File: config.mk
export PLATFORM = ihp-sg13g2
export DESIGN_NAME = arith_result_stage
export DESIGN_NICKNAME = d
export VERILOG_FILES = /design/src/rtl/arith_pkg.sv /design/src/rtl/arith_skid_fifo.sv /design/src/rtl/arith_result_stage.sv
export SDC_FILE = /design/constraint.sdc
export NUM_CORES = 1
export LEC_CHECK = 0
export BUFFER_PORTS_ARGS = -buffer_cell sg13g2_buf_2
export CAP_MARGIN = 20
export CORE_UTILIZATION = 45
export DETAILED_ROUTE_END_ITERATION = 7
export GPL_TIMING_DRIVEN = 0
export HOLD_SLACK_MARGIN = 0.1
export PLACE_DENSITY_LB_ADDON = 0.3
export REMOVE_ABC_BUFFERS = 1
export SETUP_SLACK_MARGIN = 0.4
export SYNTH_ARGS = -nofsm -noshare
export SYNTH_HDL_FRONTEND = slang
export SYNTH_SLANG_ARGS = --single-unit
File: constraint.sdc
create_clock -name clk -period 1.2 [get_ports clk]
set_input_delay 0.18 -clock clk [delete_from_list [all_inputs] [get_ports clk]]
set_output_delay 0.18 -clock clk [all_outputs]
set_load 0.03 [all_outputs]
File: src/rtl/arith_pkg.sv
// Shared op/exception encodings, result-stage entry layout and the exception classifier.
package arith_pkg;

    localparam logic [1:0] OP_ADD = 2'b00;
    localparam logic [1:0] OP_SUB = 2'b01;
    localparam logic [1:0] OP_MUL = 2'b10;
    localparam logic [1:0] OP_DIV = 2'b11;

    localparam logic [1:0] EXC_NONE = 2'b00;
    localparam logic [1:0] EXC_OVF  = 2'b01;
    localparam logic [1:0] EXC_DIV0 = 2'b10;

    localparam int ARITH_WIDTH = 32;
    localparam int ARITH_TAG_W = 5;

    typedef struct packed {
        logic [ARITH_WIDTH-1:0] result;
        logic                   zero;
        logic [ARITH_TAG_W-1:0] tag;
        logic [1:0]             exc;
    } arith_entry_t;

    // The overflow flag doubles as divide-by-zero when the op is DIV.
    function automatic logic [1:0] classify_exc(input logic [1:0] op, input logic ovf);
        if (!ovf)
            return EXC_NONE;
        if (op == OP_DIV)
            return EXC_DIV0;
        return EXC_OVF;
    endfunction

endpackage

File: src/rtl/arith_skid_fifo.sv
// Two-entry in-order buffer with registered ready and valid.
// Latency: one cycle push to head. Backpressure: ready drops the cycle after the buffer fills.
// A pop frees a slot but ready only rises after the popping edge (no comb path from pop).
module arith_skid_fifo #(
    parameter int DW = 8
) (
    input  logic          clk,
    input  logic          rst_n,
    input  logic          push_i,
    input  logic [DW-1:0] push_dat_i,
    input  logic          pop_i,
    output logic          rdy_o,
    output logic          vld_o,
    output logic [DW-1:0] head_o
);

    logic [1:0]    count_q, count_d;
    logic [DW-1:0] head_q, head_d;
    logic [DW-1:0] tail_q, tail_d;
    logic          rdy_q, vld_q;
    logic          do_push, do_pop;

    assign do_push = push_i & rdy_q;
    assign do_pop  = pop_i & (count_q != 2'd0);

    always_comb begin
        count_d = count_q;
        head_d  = head_q;
        tail_d  = tail_q;
        unique case ({do_push, do_pop})
            2'b10: begin
                if (count_q == 2'd0)
                    head_d = push_dat_i;
                else
                    tail_d = push_dat_i;
                count_d = count_q + 2'd1;
            end
            2'b01: begin
                if (count_q == 2'd2)
                    head_d = tail_q;
                count_d = count_q - 2'd1;
            end
            // Both only happen at count 1: full blocks push, empty blocks pop.
            2'b11: head_d = push_dat_i;
            default: ;
        endcase
    end

    always_ff @(posedge clk or negedge rst_n) begin
        if (!rst_n) begin
            count_q <= 2'd0;
            head_q  <= '0;
            tail_q  <= '0;
            rdy_q   <= 1'b1;
            vld_q   <= 1'b0;
        end else begin
            count_q <= count_d;
            head_q  <= head_d;
            tail_q  <= tail_d;
            rdy_q   <= (count_d != 2'd2);
            vld_q   <= (count_d != 2'd0);
        end
    end

    assign rdy_o  = rdy_q;
    assign vld_o  = vld_q;
    assign head_o = head_q;

endmodule

File: src/rtl/arith_result_stage.sv
// Registered result stage after the arithmetic unit: classifies exceptions, buffers two results.
// Latency: one cycle in to out. Backpressure: registered in_ready, one bubble after a full drain.
// Optional saturating exception counter built under ARITH_OVF_COUNT_EN.
module arith_result_stage
    import arith_pkg::*;
#(
    parameter int WIDTH = 32,
    parameter int TAG_W = 5,
    parameter int CNT_W = 16
) (
    input  logic             clk,
    input  logic             rst_n,
    input  logic             in_valid,
    output logic             in_ready,
    input  logic [WIDTH-1:0] in_result,
    input  logic             in_overflow,
    input  logic             in_zero,
    input  logic [1:0]       in_op,
    input  logic [TAG_W-1:0] in_tag,
    output logic             out_valid,
    input  logic             out_ready,
    output logic [WIDTH-1:0] out_result,
    output logic             out_zero,
    output logic [TAG_W-1:0] out_tag,
    output logic [1:0]       out_exc,
    input  logic             status_clr,
    output logic             sticky_ovf
`ifdef ARITH_OVF_COUNT_EN
    ,
    output logic [CNT_W-1:0] ovf_count
`endif
);

    typedef struct packed {
        logic [WIDTH-1:0] result;
        logic             zero;
        logic [TAG_W-1:0] tag;
        logic [1:0]       exc;
    } entry_t;

    entry_t in_ent, head_ent;
    logic   pop;
    logic   pop_exc;
    logic   sticky_q;

    if (CNT_W < 1) begin : g_cnt_w_chk
        $error("arith_result_stage: CNT_W must be at least 1");
    end

    always_comb begin
        in_ent.result = in_result;
        in_ent.zero   = in_zero;
        in_ent.tag    = in_tag;
        in_ent.exc    = classify_exc(in_op, in_overflow);
    end

    arith_skid_fifo #(
        .DW($bits(entry_t))
    ) u_fifo (
        .clk        (clk),
        .rst_n      (rst_n),
        .push_i     (in_valid),
        .push_dat_i (in_ent),
        .pop_i      (pop),
        .rdy_o      (in_ready),
        .vld_o      (out_valid),
        .head_o     (head_ent)
    );

    assign pop        = out_valid & out_ready;
    assign pop_exc    = pop & (head_ent.exc != EXC_NONE);
    assign out_result = head_ent.result;
    assign out_zero   = head_ent.zero;
    assign out_tag    = head_ent.tag;
    assign out_exc    = head_ent.exc;

    // A retiring exception beats a simultaneous clear so the event is never lost.
    always_ff @(posedge clk or negedge rst_n) begin
        if (!rst_n)
            sticky_q <= 1'b0;
        else if (pop_exc)
            sticky_q <= 1'b1;
        else if (status_clr)
            sticky_q <= 1'b0;
    end

    assign sticky_ovf = sticky_q;

`ifdef ARITH_OVF_COUNT_EN
    logic [CNT_W-1:0] cnt_q;

    always_ff @(posedge clk or negedge rst_n) begin
        if (!rst_n)
            cnt_q <= '0;
        else if (pop_exc) begin
            if (status_clr)
                cnt_q <= CNT_W'(1);
            else if (!(&cnt_q))
                cnt_q <= cnt_q + CNT_W'(1);
        end else if (status_clr)
            cnt_q <= '0;
    end

    assign ovf_count = cnt_q;
`endif

endmodule

== Word level (Yosys, flattened, before mapping) ==
Index checks and enable logic that the tools add are counted.
Word-level totals
  logic and storage cells: 41
  output and inout port bits: 43
  bits in registers: 85
Operators by class
  equal/unequal tests: 8
  add/subtract/negate cells: 2
  multiplexer cells: 12
  reduce and logical (&&, ||, !) cells: 8
  bitwise operators: 5
Operators by type and width (count)
  40-bit case mux with 3 select lines: 1
  40-bit 2-to-1 mux: 2
  2-bit == test (second input constant): 4
  2-bit 2-to-1 mux: 4
  2-bit nonzero test: 4
  1-bit AND: 4
  1-bit 2-to-1 mux: 4
  2-bit by 1-bit inequality test with 1-bit output (second input constant): 2
  2-bit case mux with 2 select lines: 1
  3-bit AND reduction: 1
  3-bit nonzero test: 1
  2-bit by 1-bit adder with 2-bit output (second input constant): 1
  2-bit by 1-bit == test with 1-bit output (second input constant): 1
  2-bit logical NOT: 1
  2-bit inequality test (second input constant): 1
  2-bit AND reduction: 1
  2-bit by 1-bit subtractor with 2-bit output (second input constant): 1
  1-bit NOT: 1

== Longest topological paths before layout ==
Gate-level depths: netlist of the first run.
  depth after elaboration: 7
  mapped depth: 6
  mapped depth without buffers: 4

== By module ==
Synthesis of the first run repeated with hierarchy kept, for this count alone.
Unflattened totals
  cells, all modules: 255
  area, all modules: 7078.0 um^2
By module, submodules not included
  arith_skid_fifo: area an instance 6961.9 um^2, instances 1, cells each 247, sequential area each 4115.1 um^2
  arith_result_stage: area an instance 116.1 um^2, instances 1, cells each 8, sequential area each 49.0 um^2

== Worst setup path before layout of the first run ==
No wires, ideal clock.
  path type: reg-to-reg
  start: register u_fifo.vld_q, in the netlist u_fifo.vld_o
  end: register u_fifo.head_q[0], in the netlist u_fifo.head_o[0]
  arrival time: 1.032 ns
  stages on the path, launching flop included: 6
  clock period less this slack: 1.154 ns
  setup time: 0.123 ns
  path slack: 0.046 ns
  buffers on the path: 1
  data required time: 1.077 ns
  path through: dfrbpq_1 -> nand2_2 -> nor3_2 -> buf_8 -> mux2_1 -> mux2_1
On the way
  longest elaborated chain between the ends: 5
  elaborated cells between the ends (all ways): 10
  classes of those cells: 5 x eq/ne; 1 x mux; 2 x bitwise; 2 x reduce/logical
RTL lines
  start: declaration: RTL line arith_skid_fifo.sv:20  | logic rdy_q, vld_q;
  start signal: assignment: RTL line arith_skid_fifo.sv:61  | vld_q <= (count_d != 2'd0);
  1-bit AND (*): RTL line arith_result_stage.sv:70  | assign pop = out_valid & out_ready;
  1-bit AND (*): RTL line arith_skid_fifo.sv:24  | assign do_pop = pop_i & (count_q != 2'd0);
  2-bit by 1-bit == test with 1-bit output / 2-bit == test (equally long branches): RTL line arith_skid_fifo.sv:30  | unique case ({do_push, do_pop})
  2-bit by 1-bit inequality test with 1-bit output (no line) / 3-bit nonzero test (equally long branches)
  3-bit AND reduction (no line)
  end signal: assignment: RTL line arith_skid_fifo.sv:52  | head_q <= '0;
  end signal: assignment: RTL line arith_skid_fifo.sv:58  | head_q <= head_d;
  end: declaration: RTL line arith_skid_fifo.sv:18  | logic [DW-1:0] head_q, head_d;
Mark *: on every way between the ends. The rest lies on a longest branch, timed or not.
A chain may end at the register's enable or synchronous reset.

== Worst setup path after layout of the first run ==
  start: register u_fifo.vld_q, in the netlist u_fifo.vld_o
  end: register u_fifo.head_q[8], in the netlist u_fifo.head_o[8]
Same word-level chain as after synthesis.

==> key figures, run 1 <==
STA
  – Crit share post-route: 0.9277
  – Worst Max-Slew Pin Slew: about 250 ps
  – Max-fanout violation count: 1
  – Max frequency: ~900 MHz
  – Final setup viols: 0
  – Post-route minimum period: 1113 ps
  – WHS: between 50 and 60 ps
  – Slew Limit Headroom: 0.9009
  – Final hold vios: 0
  – Slew Viols, Final: 0
  – Worst Skew: just over 7 ps
  – RSZ-0062 raised after global routing: yes

Global routing
  – Vias in the first global route: 3148
  – Initial antenna violation count: 0
  – Largest net degree at the start of global routing: 17
  – Gr ovfl total: 0
  – First-pass GRT wire length: 23080 um
  – Total global-route track usage: 0.08376

Yosys
  – Seq/Total Area, Yosys: 0.6078
  – Mean Syn Cell Area: ~28 um^2
  – Area leader, netlist: dfrbpq_1
  – Share of the synthesized area in the top cell type: 0.6078
  – Synthesized area: approximately 6900 um^2
  – Synth top area cells: dfrbpq_1, mux2_1, buf_8
  – Post-Synthesis Cells: 248
  – Synth Warn #: 1
  – Unique cell type count in the Yosys netlist: 21
  – #FFs+latches synth: 85

Worst setup path
  – Crit start category: flip-flop
  – CP Class: reg2reg
  – Worst-path cell chain: nand2_2, nor3_2, buf_8, buf_16, buf_16, mux2_1, mux2_1
  – Worst Path Arrival: about 1300 ps
  – CP Capture Type: flip-flop
  – CP delay by family, top: multiplexers
  – Slowest stage delay, CP: between 150 and 200 ps
  – Crit Path Max Fanout: 8
  – CP max stage cell: dfrbpq_2
  – Critical Path RT: 1410 ps
  – Worst Path Buf+Inv: 3
  – FF-to-FF setup slack: between 80 and 90 ps

Run
  – Max_cap viols: 0

Detailed routing
  – Antenna Violating Nets Remaining: 0
  – Drt via density: between 5 and 6
  – Final WL: roughly 15000 um
  – Metal4 wire length: between 150 and 200 um
  – DRC viols: 0
  – WL per Instance: 30.77 um
  – Top layer in use: Metal4
  – Metal3 wire len: about 6500 um
  – Total number of vias: approximately 2800
  – TritonRoute pass-1 iters: 4
  – Metal2 wire length: between 8000 and 9000 um
  – Initial drt markers: 130

Placed design
  – Dpl cell area: just under 8000 um^2
  – Dpl hpwl: 9127 um
  – GP Congestion: ~0.50
  – Port bufs: a little under 90

Clocking
  – CTS tree: built
  – Longest Clk Path Bufs: 2
  – CTS H-tree depth: 4
  – Hold_buf cts: 39
  – TritonCTS buffer count: 17
  – Clock-pin slew on the worst setup and hold paths: approximately 40 ps
  – Worst-Skew Late Latency: 340 ps
  – CTS sink cnt: 85
  – CTS root buffer: buf_4

Pwr
  – Reg power frac: 0.445
  – Clock power share: 0.121
  – Pwr dens: between 1000 and 1500 nW/um^2
  – Leak pwr: ~380 nW
  – Worst VDD drop: around 0.011 V
  – Internal: between 10 and 15 mW
  – Comb power frac: 0.433
  – Power consumption: about 15 mW
  – Net load switching power: between 3 and 4 mW
  – Switch share: 0.2446

Finish
  – Number of diodes: 0
  – Layout area overhead: 61.44%
  – Final core occ: 0.7441
  – Share of layout cells above drive strength 1: 0.4135
  – NumNets Final: 540
  – Final instance area: roughly 11000 um^2

Die
  – Core ar.: roughly 15000 um^2
  – Io pins: 89
  – Row Count: 32
  – Number of well taps: 0
  – Chip width: ~160 um
  – Starting Density: 0.4609
  – Die span in y: 158.4 um
  – Die Footprint: about 25000 um^2

Run status
  – Status: finished, violations left
  – Failing checks: max-fanout violations

Worst hold path
  – Hold Path Class: in2reg
## cell usage in the layout (no fill, tap or decap), drive strengths merged
cell type	count
dfrbpq	85
inv	13
a22oi	1
and3	2
xnor2	1
nand4	1
nor2b	1
o21ai	3
mux2	121
nor2	5
and2	1
a21oi	4
nor3	2
nand2	3
or2	1
nand2b	1
dlygate4sd3	39
buf	219
## timing repair
item                       in CTS  in global routing
setup buffers                  52                 25
gates resized for setup       227                 24
gates cloned                    0                  0
pin swaps                       4                  6
hold endpoints to repair       41                  2
setup endpoints to repair     136                139
## cells in the mapped netlist, drive strengths merged
master,count
mux2,121
dfrbpq,85
buf,14
nor2,5
a21oi,4
nand2,3
o21ai,3
and3,2
inv,2
nor3,2
a22oi,1
and2,1
nand2b,1
nand4,1
nor2b,1
or2,1
xnor2,1
## power by group through the flow
stage	clock network (mW)	registers, mW	logic [mW]
3_5_place_dp	0	6.31	3.64
2_1_floorplan	0	6.84	2.08
6_report	1.80	6.59	6.42
4_1_cts	1.81	6.54	5.92
3_3_place_gp	0	6.26	3.58
5_1_grt	1.93	6.69	6.76
## cells by family (layout without fill, tap and decap cells)
group | count (synthesis) | count (layout) | synth area share
mux | 121 | 121 | 0.3204
flops | 85 | 85 | 0.6078
buf+inv | 16 | 271 | 0.03469
compound gates | 8 | 8 | 0.01085
simple gates | 17 | 17 | 0.02410
xor+xnor | 1 | 1 | 0.002119
## worst min-delay path, cell delays in order
cell and delay (ps):
buf_2 70, nand2_2 50, a21oi_1 60
## layout make-up
type                       count  area (um^2)
clock buffer                  17        391.9
clock inverter                11        59.88
fill                         552         3803
inverter                       2        12.70
multi-input combinational    147         2469
sequential                    85         4246
timing repair buffer         241         3881
## flip-flops by register name, indices dropped and copies added, names as in the netlist
name and cells:
sticky_ovf 1, u_fifo.count_q 2, u_fifo.head_o 40, u_fifo.rdy_o 1, u_fifo.tail_q 40, u_fifo.vld_o 1
## metrics by stage
stage / setup slack [ps] / TNS [ps] / cells
3_5_place_dp: -490.1 / -23220 / 359
3_3_place_gp: -1665 / -152770 / 322
5_1_grt: 46.70 / 0 / 503
4_1_cts: 131.6 / 0 / 478
6_report: 86.82 / 0 / 503
2_1_floorplan: -939.0 / -74460 / 234
## layer usage
metal | vias up | track usage
Metal2 | 1312 | 0.2128
Metal4 | 0 | 0
Metal1 | 1463 | -
Metal5 | - | 0
Metal3 | 42 | 0.1312
## path summary, 6_finish.rpt
kind / startpoint / end / depth (start not counted)
setup / recovery: u_fifo.vld_o / u_fifo.head_o[8] / 7
hold / removal: in_valid / u_fifo.vld_o / 3
setup reg to reg: u_fifo.vld_o / u_fifo.head_o[8] / 7
hold reg to reg: u_fifo.tail_q[10] / u_fifo.tail_q[10] / 1
max in group asynchronous: rst_n / u_fifo.tail_q[9] / 5
min in group asynchronous: rst_n / u_fifo.tail_q[31] / 2
No activity file was read; power rests on OpenSTA's default activity.
==> run 2: changes to the inputs <==
==> constraint.sdc (replaced) <==
create_clock -name clk -period 1.3 [get_ports clk]
set_input_delay 0.195 -clock clk [delete_from_list [all_inputs] [get_ports clk]]
set_output_delay 0.195 -clock clk [all_outputs]
set_load 0.03 [all_outputs]
==> run 2 against run 1 <==
  * The flow still finishes with violations (max-fanout violations)
  * Total power decreased by 13%
  * Critical path depth unchanged
  * Die area unchanged
  * Clock power decreased by 9%
  * Register-to-register slack improved by 130 ps
  * Combinational power decreased by 18%
  * Sequential power decreased by 9.9%
  * Largest cell class unchanged
==> key figures, run 2 (synthesis gave the netlist of run 1 again) <==
Die
  – Die Footprint: 25090 um^2 (unchanged)
  – Core ar.: 14860 um^2 (unchanged)
  – Die span in y: 158.4 um (unchanged)
  – Io pins: 89 (unchanged)
  – Row Count: 32 (unchanged)
  – Chip width: 158.4 um (unchanged)
  – Starting Density: 0.4609 (unchanged)
  – Number of well taps: 0 (unchanged)

Clocking
  – CTS root buffer: buf_4
  – CTS H-tree depth: 4 (unchanged)
  – Clock-pin slew on the worst setup and hold paths: 40 ps (about the same)
  – Hold_buf cts: 39 (unchanged)
  – CTS sink cnt: 85 (unchanged)
  – CTS tree: built
  – Worst-Skew Late Latency: 340 ps (about the same)
  – TritonCTS buffer count: 17 (unchanged)
  – Longest Clk Path Bufs: 2 (unchanged)

Placed design
  – Setup WS pre-CTS: -393.7 ps (+96.44 ps)
  – GP Congestion: 0.5024 (unchanged)
  – Port bufs: 88 (unchanged)
  – Dpl hpwl: 9127 um (unchanged)
  – Dpl cell area: 7691 um^2 (unchanged)
  – Placed insts: 359 (unchanged)

Finish
  – Most frequent cells in the layout: mux2_1, buf_2, dfrbpq_1
  – Number of diodes: 0 (unchanged)
  – Final core occ: 0.7043 (-0.03980)
  – NumNets Final: 502 (-7.0%)
  – Share of layout cells above drive strength 1: 0.3871 (-0.02642)
  – Multi-input logic area: 2478 um^2 (+0.37%)
  – Fill cell count: 577 (+4.5%)
  – Final instance area: 10470 um^2 (-5.3%)
  – FF/Latch Area: 4191 um^2 (-1.3%)
  – Commonest non-fill, non-tap cell in the layout: mux2_1
  – Layout area overhead: 52.81%
  – Layout Cells excl Fill: 465 (-7.6%)

Detailed routing
  – Metal4 wire length: 15 um (-92%)
  – Final WL: 13980 um (-9.7%)
  – Antenna Violating Nets Remaining: 0 (unchanged)
  – Metal2 wire length: 7687 um (-13%)
  – Total number of vias: 2633 (-6.5%)
  – Metal3 wire len: 6274 um (-2.9%)
  – WL per Instance: 30.06 um (-2.3%)
  – DRC viols: 0 (unchanged)
  – TritonRoute pass-1 iters: 4 (unchanged)
  – Initial drt markers: 82 (-37%)
  – Drt via density: 5.662 (+1.1%)

STA
  – Setup WS post-layout: 215.3 ps (+128.5 ps)
  – Crit share post-route: 0.8344 (-0.09327)
  – Final setup viols: 0 (unchanged)
  – Post-route minimum period: 1085 ps (-28.49 ps)
  – Max-fanout violation count: 1 (unchanged)
  – RSZ-0062 raised after global routing: yes
  – WHS: 60.39 ps (+7.603 ps)
  – Fin Setup TNS: 0 ps (unchanged)
  – Max frequency: 921.9 MHz (+2.6%)
  – Worst Max-Slew Pin Slew: 238.5 ps (-10.15 ps)
  – Slew Limit Headroom: 0.9049 (+0.004049)
  – Worst Skew: 5.459 ps (-1.702 ps)
  – Final hold vios: 0 (unchanged)
  – Slew Viols, Final: 0 (unchanged)

Worst setup path
  – Worst Path Arrival: 1300 ps (-30 ps)
  – Crit start category: flip-flop
  – Critical Path RT: 1520 ps (+110 ps)
  – CP Capture Type: flip-flop
  – Crit Path Max Fanout: 8 (unchanged)
  – CP Class: reg2reg

Pwr
  – Leak pwr: 405.7 nW (+6.5%)
  – Worst VDD drop: 0.01021 V (-8.9%)
  – Power consumption: 12.82 mW (-13%)
  – Pwr dens: 1225 nW/um^2 (-8.5%)

Run
  – Max_cap viols: 0 (unchanged)

Global routing
  – Vias in the first global route: 2969 (-5.7%)
  – Gr ovfl total: 0 (unchanged)
  – Total global-route track usage: 0.07566 (-0.008098)
  – Initial antenna violation count: 0 (unchanged)
  – First-pass GRT wire length: 20950 um (-9.2%)
  – Largest net degree at the start of global routing: 17 (unchanged)

Worst hold path
  – Hold Path Class: in2reg

Run status
  – Failing checks: max-fanout violations
  – Status: finished, violations left
-- run 2: cell types whose count changed in the layout (fill, tap and decap cells not counted), sizes merged --
cell | previous run | this run
buf | 219 | 181
-- run 2: area by class of cell --
class,instances,area share
Inverter,2,0.001213
Timing Repair Buffer,203,0.3185
Clock inverter,11,0.005719
Sequential cell,85,0.4003
Multi-Input combinational cell,147,0.2367
Clock buffer,17,0.03743
-- run 2: worst paths after layout --
check / startpoint / end / slack [ps] / cells after the start
max in group asynchronous: rst_n / u_fifo.tail_q[9] / 500 / 5
min reg2reg: u_fifo.head_o[9] / u_fifo.head_o[9] / 320 / 1
min in group asynchronous: rst_n / u_fifo.tail_q[31] / 210 / 2
min: in_valid / u_fifo.rdy_o / 60 / 3
max reg2reg: u_fifo.vld_o / u_fifo.head_o[26] / 220 / 7
max: u_fifo.vld_o / u_fifo.head_o[26] / 220 / 7
-- run 2: metal layers --
layer / global-route usage / up-vias / share of wire
Metal3: 0.1289 / 5 / 0.45
Metal4: 0 / 0 / 0.0011
Metal1: - / 1393 / -
Metal2: 0.1789 / 1235 / 0.55
Metal5: 0 / - / 0
-- run 2: what timing repair did --
item                                    CTS  global route
endpoints found under the setup margin   80           111
pin swaps                                 4             9
hold endpoints to repair                 41             2
setup buffers                            22            17
resized for setup                        96            81
-- run 2: report_power, final --
| part | internal [mW] | switching [mW] |
|---|---|---|
| Sequential | 5.41 | 0.529 |
| Clock | 0.953 | 0.686 |
| Combinational | 3.36 | 1.89 |
| Total | 9.72 | 3.10 |
-- run 2: critical path, cell delays in order, from the launching register on --
cell and delay (ps):
dfrbpq_2 190, nand2_2 90, nor3_2 130, buf_8 120, buf_16 80, buf_16 80
mux2_1 160, mux2_1 120
==> run 3: changes to the inputs <==
==> constraint.sdc (replaced) <==
create_clock -name clk -period 1.05 [get_ports clk]
set_input_delay 0.1575 -clock clk [delete_from_list [all_inputs] [get_ports clk]]
set_output_delay 0.1575 -clock clk [all_outputs]
set_load 0.03 [all_outputs]
==> run 3 against run 2 <==
  * Register-to-register slack worse by 280 ps
  * The flow finishes with violations (max-fanout violations, negative setup slack)
  * Clock skew is essentially flat
  * Critical path type unchanged
  * Via count rose by 8.5%
  * Sequential power grew 27%
  * Highest routed layer unchanged
  * Core utilization is 5.7 points higher
  * Die area unchanged
  * Combinational power rose by 47%
  * Global-route usage rose by 0.91 points
==> key figures, run 3 (synthesis gave the netlist of run 1 again) <==
Placed design
  – Port bufs: 88 (unchanged)
  – Placed insts: 359 (unchanged)
  – Dpl hpwl: 9127 um (unchanged)
  – GP Congestion: 0.5024 (unchanged)

Global routing
  – Vias in the first global route: 3187 (+7.3%)
  – Metal4 Use GR: 0 (unchanged)
  – GRT busiest layer: Metal2
  – Gr ovfl total: 0 (unchanged)
  – Initial antenna violation count: 0 (unchanged)
  – Metal3 Use GR: 0.1343 (+0.005431)
  – Largest net degree at the start of global routing: 17 (unchanged)
  – First-pass GRT wire length: 23470 um (+12%)
  – Metal2 Track Usage GR: 0.2135 (+0.03463)
  – Total global-route track usage: 0.08480 (+0.009145)

Clocking
  – CTS root buffer: buf_4
  – CTS H-tree depth: 4 (unchanged)
  – CTS tree: built
  – Worst-Skew Late Latency: 340 ps (about the same)
  – TritonCTS buffer count: 17 (unchanged)
  – CTS sink cnt: 85 (unchanged)
  – Longest Clk Path Bufs: 2 (unchanged)
  – Clock-pin slew on the worst setup and hold paths: 40 ps (about the same)
  – Hold_buf cts: 40 (+2.6%)

Die
  – Starting Density: 0.4609 (unchanged)
  – Core ar.: 14860 um^2 (unchanged)
  – Die Footprint: 25090 um^2 (unchanged)
  – Row Count: 32 (unchanged)
  – Chip width: 158.4 um (unchanged)
  – Die span in y: 158.4 um (unchanged)
  – Number of well taps: 0 (unchanged)
  – Io pins: 89 (unchanged)

Worst setup path
  – CP Capture Type: flip-flop
  – CP max stage cell: dfrbpq_2
  – R2R depth: 7 (unchanged)
  – Reg2Reg Launch Point: u_fifo.vld_o
  – Slowest stage delay, CP: 190 ps (about the same)
  – Critical Path RT: 1270 ps (-250 ps)
  – Worst-path cell chain: nand2_2, nor3_2, buf_8, buf_16, buf_16, mux2_1, mux2_1
  – Crit start category: flip-flop
  – FF-to-FF setup slack: -60 ps (-280 ps)
  – RR Endpoint: u_fifo.head_o[8]
  – Worst Path Arrival: 1330 ps (+30 ps)
  – Crit Path Max Fanout: 8 (unchanged)
  – CP Class: reg2reg

Run status
  – Failing checks: max-fanout violations, negative setup slack
  – Status: finished, violations left

Worst hold path
  – Hold Path End: u_fifo.rdy_o
  – Worst Hold Path Cells: 3 (unchanged)
  – Worst Hold Launch: in_valid
  – Hold Path Class: in2reg

STA
  – Worst Max-Slew Pin Slew: 244.9 ps (+6.450 ps)
  – Slew Limit Headroom: 0.9023 (-0.002572)
  – Max-fanout violation count: 1 (unchanged)
  – Setup WS post-layout: -62.11 ps (-277.4 ps)
  – WHS: 53.60 ps (-6.789 ps)
  – Slew Viols, Final: 0 (unchanged)
  – Final hold vios: 0 (unchanged)
  – Worst Skew: 5.416 ps (-0.04344 ps)
  – Final setup viols: 77 (+77)
  – RSZ-0062 raised after global routing: yes
  – Max frequency: 899.2 MHz (-2.5%)
  – Post-route minimum period: 1112 ps (+27.41 ps)
  – Crit share post-route: 1.059 (+0.2248)
  – Fin Setup TNS: -2134 ps (-2134 ps)

Finish
  – Most frequent cells in the layout: mux2_1, buf_8, buf_1
  – Layout area overhead: 65.23%
  – Number of diodes: 0 (unchanged)
  – Share of layout cells above drive strength 1: 0.4235 (+0.03643)
  – NumNets Final: 547 (+9.0%)
  – Layout Cells excl Fill: 510 (+9.7%)
  – Commonest non-fill, non-tap cell in the layout: mux2_1

Detailed routing
  – Total number of vias: 2858 (+8.5%)
  – Metal2 wire length: 8559 um (+11%)
  – WL per Instance: 29.91 um (-0.49%)
  – Metal3 wire len: 6493 um (+3.5%)
  – DRC viols: 0 (unchanged)
  – TritonRoute pass-1 iters: 4 (unchanged)
  – Antenna Violating Nets Remaining: 0 (unchanged)
  – Final WL: 15250 um (+9.1%)
  – Drt via density: 5.604 (-1.0%)
  – Initial drt markers: 108 (+32%)
  – Metal4 wire length: 201 um (+1200%)

Pwr
  – Pwr dens: 1527 nW/um^2 (+25%)
  – Leak pwr: 373.2 nW (-8.0%)
  – Worst VDD drop: 0.01233 V (+21%)

Run
  – Max_cap viols: 0 (unchanged)
run 3: report_power, final:
group / internal [mW] / switching, mW
sequential: 6.81 / 0.726
clock: 1.18 / 0.876
combinational: 5.11 / 2.57
total: 13.1 / 4.18
run 3: how the worst max path moves through the flow:
stage	startpoint	endpoint	slack [ps]	cells after the start
6_report	u_fifo.vld_o	u_fifo.head_o[8]	-60	7
5_1_grt	u_fifo.vld_o	u_fifo.tail_q[19]	-120	9
4_1_cts	u_fifo.count_q[1]	u_fifo.head_o[14]	-20	8
3_5_place_dp	u_fifo.count_q[1]	u_fifo.head_o[31]	-640	8
3_3_place_gp	out_ready	u_fifo.head_o[18]	-1790	5
2_1_floorplan	u_fifo.rdy_o	u_fifo.tail_q[0]	-1090	4
run 3: critical path, delay by kind of cell (launching register included):
kind                   cells  cell delay, ps
flip-flops                 1             190
buffers and inverters      3             270
AND/OR/NAND/NOR            2             220
multiplexers               2             310
run 3: cell type report:
| class | instances | area, um^2 |
|---|---|---|
| Timing Repair Buffer | 248 | 4133 |
| Fill cell | 525 | 3544 |
| Inverter | 2 | 16.33 |
| Multi-Input combinational cell | 147 | 2473 |
| Clock buffer | 17 | 391.9 |
| Clock inverter | 11 | 59.88 |
| Sequential cell | 85 | 4246 |
run 3: routing by layer:
layer,up-vias,part of all wire
Metal1,1482,-
Metal2,1331,0.56
Metal3,45,0.43
Metal4,0,0.013
Metal5,-,0
run 3: what timing repair did:
action / 4_1_cts / 5_1_grt
setup endpoints to repair: 157 / 136
setup buffers: 56 / 27
hold endpoints to repair: 44 / 2
pin swaps: 7 / 5
resized for setup: 240 / 27
run 3: per-stage QoR:
stage | cell area (um^2) | setup slack, ps | power (mW) | utilization
after global placement | 7423 | -1792 | 11.08 | 0.4994
after CTS | 10770 | -18.06 | 16.41 | 0.7246
final | 11320 | -62.11 | 17.28 | 0.7616
after global routing | 11320 | -118.8 | 17.96 | 0.7616
after floorplan | 6624 | -1089 | 10.11 | -
after detailed placement | 7691 | -640.1 | 11.36 | 0.5175
